$ cat src/rtl/pin_array_lane_seq.sv
// Lane bank sequencer: staggers lane power-up, settles, then streams captured mid words over valid/ready.
// Optional build macro PIN_ARRAY_LANE_SEQ_PARITY_EN adds data_par (parity of each captured word).
module pin_array_lane_seq #(
   parameter  int NLANE      = 4,
   parameter  int SETTLE_CYC = 8,
   localparam int CNT_W      = $clog2(SETTLE_CYC + 1)
) (
   input  logic             clk,
   input  logic             rst,
   input  logic             start,
   input  logic             stop,
   output logic [NLANE-1:0] lane_en,
   input  logic [NLANE-1:0] mid,
   output logic [NLANE-1:0] data,
   output logic             valid,
   input  logic             ready,
   output logic             busy
`ifdef PIN_ARRAY_LANE_SEQ_PARITY_EN
   ,
   output logic             data_par
`endif
);

   typedef enum logic [2:0] {
      IDLE,
      RAMP,
      SETTLE,
      SAMPLE,
      HOLD,
      DOWN
   } state_t;

   localparam logic [CNT_W-1:0] CNT_LAST = CNT_W'(SETTLE_CYC - 1);

   state_t           state_q, state_d;
   logic [NLANE-1:0] lane_en_q, lane_en_d;
   logic [NLANE-1:0] data_q, data_d;
   logic [CNT_W-1:0] cnt_q, cnt_d;
   logic             stop_pend_q, stop_pend_d;
   logic             par_q, par_d;
   logic             stop_now;

   always_ff @(posedge clk) begin
      if (rst) begin
         state_q     <= IDLE;
         lane_en_q   <= '0;
         data_q      <= '0;
         cnt_q       <= '0;
         stop_pend_q <= 1'b0;
         par_q       <= 1'b0;
      end else begin
         state_q     <= state_d;
         lane_en_q   <= lane_en_d;
         data_q      <= data_d;
         cnt_q       <= cnt_d;
         stop_pend_q <= stop_pend_d;
         par_q       <= par_d;
      end
   end

   // The enable vector doubles as the lane index: ramp ends once it is all ones.
   always_comb begin
      state_d     = state_q;
      lane_en_d   = lane_en_q;
      data_d      = data_q;
      cnt_d       = cnt_q;
      stop_pend_d = stop_pend_q;
      par_d       = par_q;
      stop_now    = stop | stop_pend_q;

      if (state_q != IDLE && stop) begin
         stop_pend_d = 1'b1;
      end

      case (state_q)
         IDLE: begin
            if (start) begin
               lane_en_d = NLANE'(1);
               cnt_d     = '0;
               state_d   = (&lane_en_d) ? SETTLE : RAMP;
            end
         end
         RAMP: begin
            if (stop_now) begin
               lane_en_d = '0;
               state_d   = DOWN;
            end else if (cnt_q == CNT_LAST) begin
               cnt_d     = '0;
               lane_en_d = (lane_en_q << 1) | NLANE'(1);
               state_d   = (&lane_en_d) ? SETTLE : RAMP;
            end else begin
               cnt_d = cnt_q + CNT_W'(1);
            end
         end
         SETTLE: begin
            if (stop_now) begin
               lane_en_d = '0;
               state_d   = DOWN;
            end else if (cnt_q == CNT_LAST) begin
               cnt_d   = '0;
               state_d = SAMPLE;
            end else begin
               cnt_d = cnt_q + CNT_W'(1);
            end
         end
         SAMPLE: begin
            data_d  = mid;
            par_d   = ^mid;
            state_d = HOLD;
         end
         HOLD: begin
            // A pending stop waits for the handshake so the presented word is never lost.
            if (ready) begin
               if (stop_now) begin
                  lane_en_d = '0;
                  state_d   = DOWN;
               end else begin
                  state_d = SAMPLE;
               end
            end
         end
         DOWN: begin
            lane_en_d   = '0;
            cnt_d       = '0;
            stop_pend_d = 1'b0;
            state_d     = IDLE;
         end
         default: begin
            state_d = IDLE;
         end
      endcase
   end

   assign lane_en = lane_en_q;
   assign data    = data_q;
   assign valid   = (state_q == HOLD);
   assign busy    = (state_q != IDLE);

`ifdef PIN_ARRAY_LANE_SEQ_PARITY_EN
   assign data_par = par_q;
`else
   logic unusedPar;
   assign unusedPar = par_q;
`endif

endmodule

$ cat config.mk
export PLATFORM = asap7
export DESIGN_NAME = pin_array_lane_seq
export DESIGN_NICKNAME = d
export VERILOG_FILES = /design/src/rtl/pin_array_lane_seq.sv
export SDC_FILE = /design/constraint.sdc
export NUM_CORES = 1
export LEC_CHECK = 0
export BUFFER_PORTS_ARGS = -buffer_cell BUFx3_ASAP7_75t_R
export CAP_MARGIN = 20
export CORE_ASPECT_RATIO = 0.8
export CORE_MARGIN = 0.5
export CORE_UTILIZATION = 60
export CORNER = TC
export DETAILED_ROUTE_END_ITERATION = 10
export PLACE_DENSITY_LB_ADDON = 0.12
export SYNTH_ARGS = -nofsm -noshare
export SYNTH_HDL_FRONTEND = slang
export SYNTH_SLANG_ARGS = --single-unit
$ cat constraint.sdc
# times in ps, capacitances in fF
create_clock -name clk -period 430 [get_ports clk]
set_input_delay 43 -clock clk [delete_from_list [all_inputs] [get_ports clk]]
set_output_delay 43 -clock clk [all_outputs]
set_load 10 [all_outputs]
==> metrics.md <==
| Metric | Value |
|---|---|
| Number of synthesized register bits | `16` |
| Synth async-reset ratio | `0%` |
| Setup TNS | `0 ps` |
| CTS sink cnt | `16` |
| Die height | `5.36 microns` |
| # port buffers | `18` |
| Worst slack at placement | `139 ps` |
| Peak supply drop | `0.00663 V` |
| Max Slew Vio Count | `0` |
| Post-synth cell types | `30` |
| Reg2reg setup slack | `134 ps` |
| Gr ovfl total | `0` |
| M4 wire len | `24 microns` |
| Syn Inst Count | `117` |
| Via/cell ratio | `6.37` |
| Largest net degree at the start of global routing | `14` |
| Slew headroom | `69.2%` |
| Top cells by area, synth | `DFFHQNx1 (33%), OA211x2 (6.5%), NAND2x1 (6.1%), INVx1 (5.8%), AND2x2 (4.3%)` |
| Synthesized area per cell | `0.122 sq um` |
| Net Count, Synth | `126` |
| Skew-Pair Late Insertion Delay | `45 ps` |
| Num CTS Buffers | `3` |
| Nets | `142` |
| Worst Path Max Fanout | `13` |
| Lkg Pwr | `14.3 nW` |
| M2 wire length | `101 microns` |
| Gpl congestion | `0.477` |
| CP peak stage delay | `97 ps` |
| Dpl cell area | `16.1 sq um` |
| Cells after DPL | `160` |
| Die W | `6.46 microns` |
| Total power | `0.258 mW` |
| Critical Path End Type | `primary output` |
| Outcome | `completed` |
| CTS hold repair buffers | `0` |
| Fin crit period | `300 ps` |
| Post-synth top cells | `INVx1 (19), DFFHQNx1 (16), NAND2x1 (10)` |
| # resized after CTS | `0` |
| Worst slew pin tran | `98.5 ps` |
| Initial Util | `61.2%` |
| M3 WL post-DR | `108 microns` |
| Vias in the first global route | `923` |
| Slowest CP cell | `DFFHQNx1` |
| Via Count | `1045` |
| Count of final hold-check violations | `0` |
| Most common cell in the synthesized netlist | `INVx1` |
| Fin area | `16.5 sq um` |
| GRT Overall Usage | `9.13%` |
| Final setup fails | `0` |
| RSZ-0062 raised after global routing | `false` |
| Seq/Total Area, Yosys | `32.7%` |
| Post-Syn Area | `14.3 sq um` |
| Dominant cell type by area after synthesis | `DFFHQNx1` |
| Root Buffer | `BUFx2` |
| Fmax | `3330 MHz` |
| R2r startpoint | `state_q[2]` |
| Crit path launch | `state_q[2]` |
| Filler instances | `127` |
| Clock skew | `3.79 ps` |
| Post-detail-place hpwl | `176 microns` |
| Core area | `23.3 sq um` |
| Setup Fix Bufs, Post-CTS | `0` |
| CP endpoint | `valid` |
| WL final | `239 microns` |
| Seq. cell area | `4.67 sq um` |
| Yosys warns | `1` |
| Hold WC Path Type | `input pin to register` |
| Row cnt | `16` |
| Die area | `34.6 sq um` |
| First-pass GRT wire length | `393 microns` |
| Top cell type's share of synthesized area | `32.7%` |
| Wirelength per Cell | `1.46 microns` |
| Footprint of the multi-input gates | `8.12 sq um` |
| Routed Antenna Nets | `0` |
| CP required | `387 ps` |
| Max Root-Sink Buffers | `2` |
| I/O pin cnt | `19` |
| Period utilization | `69.9%` |
| Drt first pass iters | `2` |
| Area Overhead vs Synth | `15.2%` |
| Arrival @ worst endpoint | `257 ps` |
| Layout cell share with drive strength beyond 1 | `40.2%` |
| Reg2Reg Capture Point | `lane_en[3]` |
| Residual DRC | `0` |
| Final WS setup | `130 ps` |
| Clk slew on worst S/H paths | `30 ps` |
| Pwr Density | `15700 mW/mm^2` |
| ANT cells | `0` |
| CTS tree | `done` |
| # H-tree levels | `1` |
| Crit-path cells | `INVx1, AND2x2, BUFx3` |
| Main synth FF type | `DFFHQNx1` |
| CP Launch Type | `register` |
| First-iteration detailed-routing DRC count | `4` |
| Crit Path Category | `register to primary output` |
| Final std cells w/o fill | `164` |
| R2R cell count | `5` |
| Max Cap Viol | `0` |
-- flip-flops by register name, summed over array words and instances (netlist names) --
name,cells
stop_pend_q,1
data,4
state_q,3
cnt_q,4
lane_en,4
-- area by class of cell --
| class | instances | share of cell area (%) |
|---|---|---|
| Multi-Input combinational cell | 75 | 49.3 |
| Sequential cell | 16 | 28.3 |
| Timing Repair Buffer | 18 | 9.57 |
| Tap cell | 32 | 5.67 |
| Inverter | 19 | 5.05 |
| Clock buffer | 4 | 2.04 |
-- layer usage --
layer / global-route usage, % / vias to the layer above / share of wire [%]
M3: 16.2 / 58 / 45
M7: 0 / - / 0
M6: 0 / 0 / 0
M1: - / 432 / -
M2: 23.1 / 544 / 42
M4: 4.01 / 11 / 10
M5: 1.43 / 0 / 1.7
-- per-stage QoR --
step / utilization, % / hold slack [ps]
finish: 70.6 / 11.9
global placement: 69.1 / 53.8
global route: 70.6 / 10.7
CTS: 70.6 / 11.9
detailed placement: 69.1 / 53.9
floorplan: - / 52.1
-- cell usage in the layout, fill, tap and decap left out, types with 5 or more instances in the layout --
master and count:
OA21x2 6, OR3x1 5, NAND2x1 10, BUFx3 18
OA211x2 8, AO21x1 6, AND2x2 7, INVx1 19
DFFHQNx1 16
-- power by group --
| group | internal, mW | switching [mW] | total [mW] |
|---|---|---|---|
| logic | 0.0659 | 0.0864 | 0.152 |
| clock network | 0.0114 | 0.0144 | 0.0258 |
| registers | 0.0611 | 0.0188 | 0.0799 |
| total | 0.138 | 0.120 | 0.258 |
-- cells by family after synthesis --
family                   after synthesis  synth area share [%]
AO/OA/AOI/OAI                         37                  31.1
XOR/XNOR                               2                  2.24
adder cells (fa/ha/maj)                1                 0.918
buffers and inverters                 26                  10.5
flip-flops                            16                  32.7
AND/OR/NAND/NOR                       35                  22.6
-- how the worst min path moves through the flow --
stage | endpoint | cells after the start | from | slack [ps]
global placement | cnt_q[3] | 1 | cnt_q[3] | 54
floorplan | cnt_q[3] | 1 | cnt_q[3] | 52
global route | cnt_q[3] | 2 | rst | 11
CTS | cnt_q[3] | 2 | rst | 12
finish | cnt_q[3] | 2 | rst | 12
detailed placement | cnt_q[3] | 1 | cnt_q[3] | 54
-- worst max-delay path: cells and delay by family, from the launching register on --
kind          cells  cell delay (ps)
simple gates      1               36
buf+inv           2               78
flops             1               97
Power figures use the tool's default switching activity.
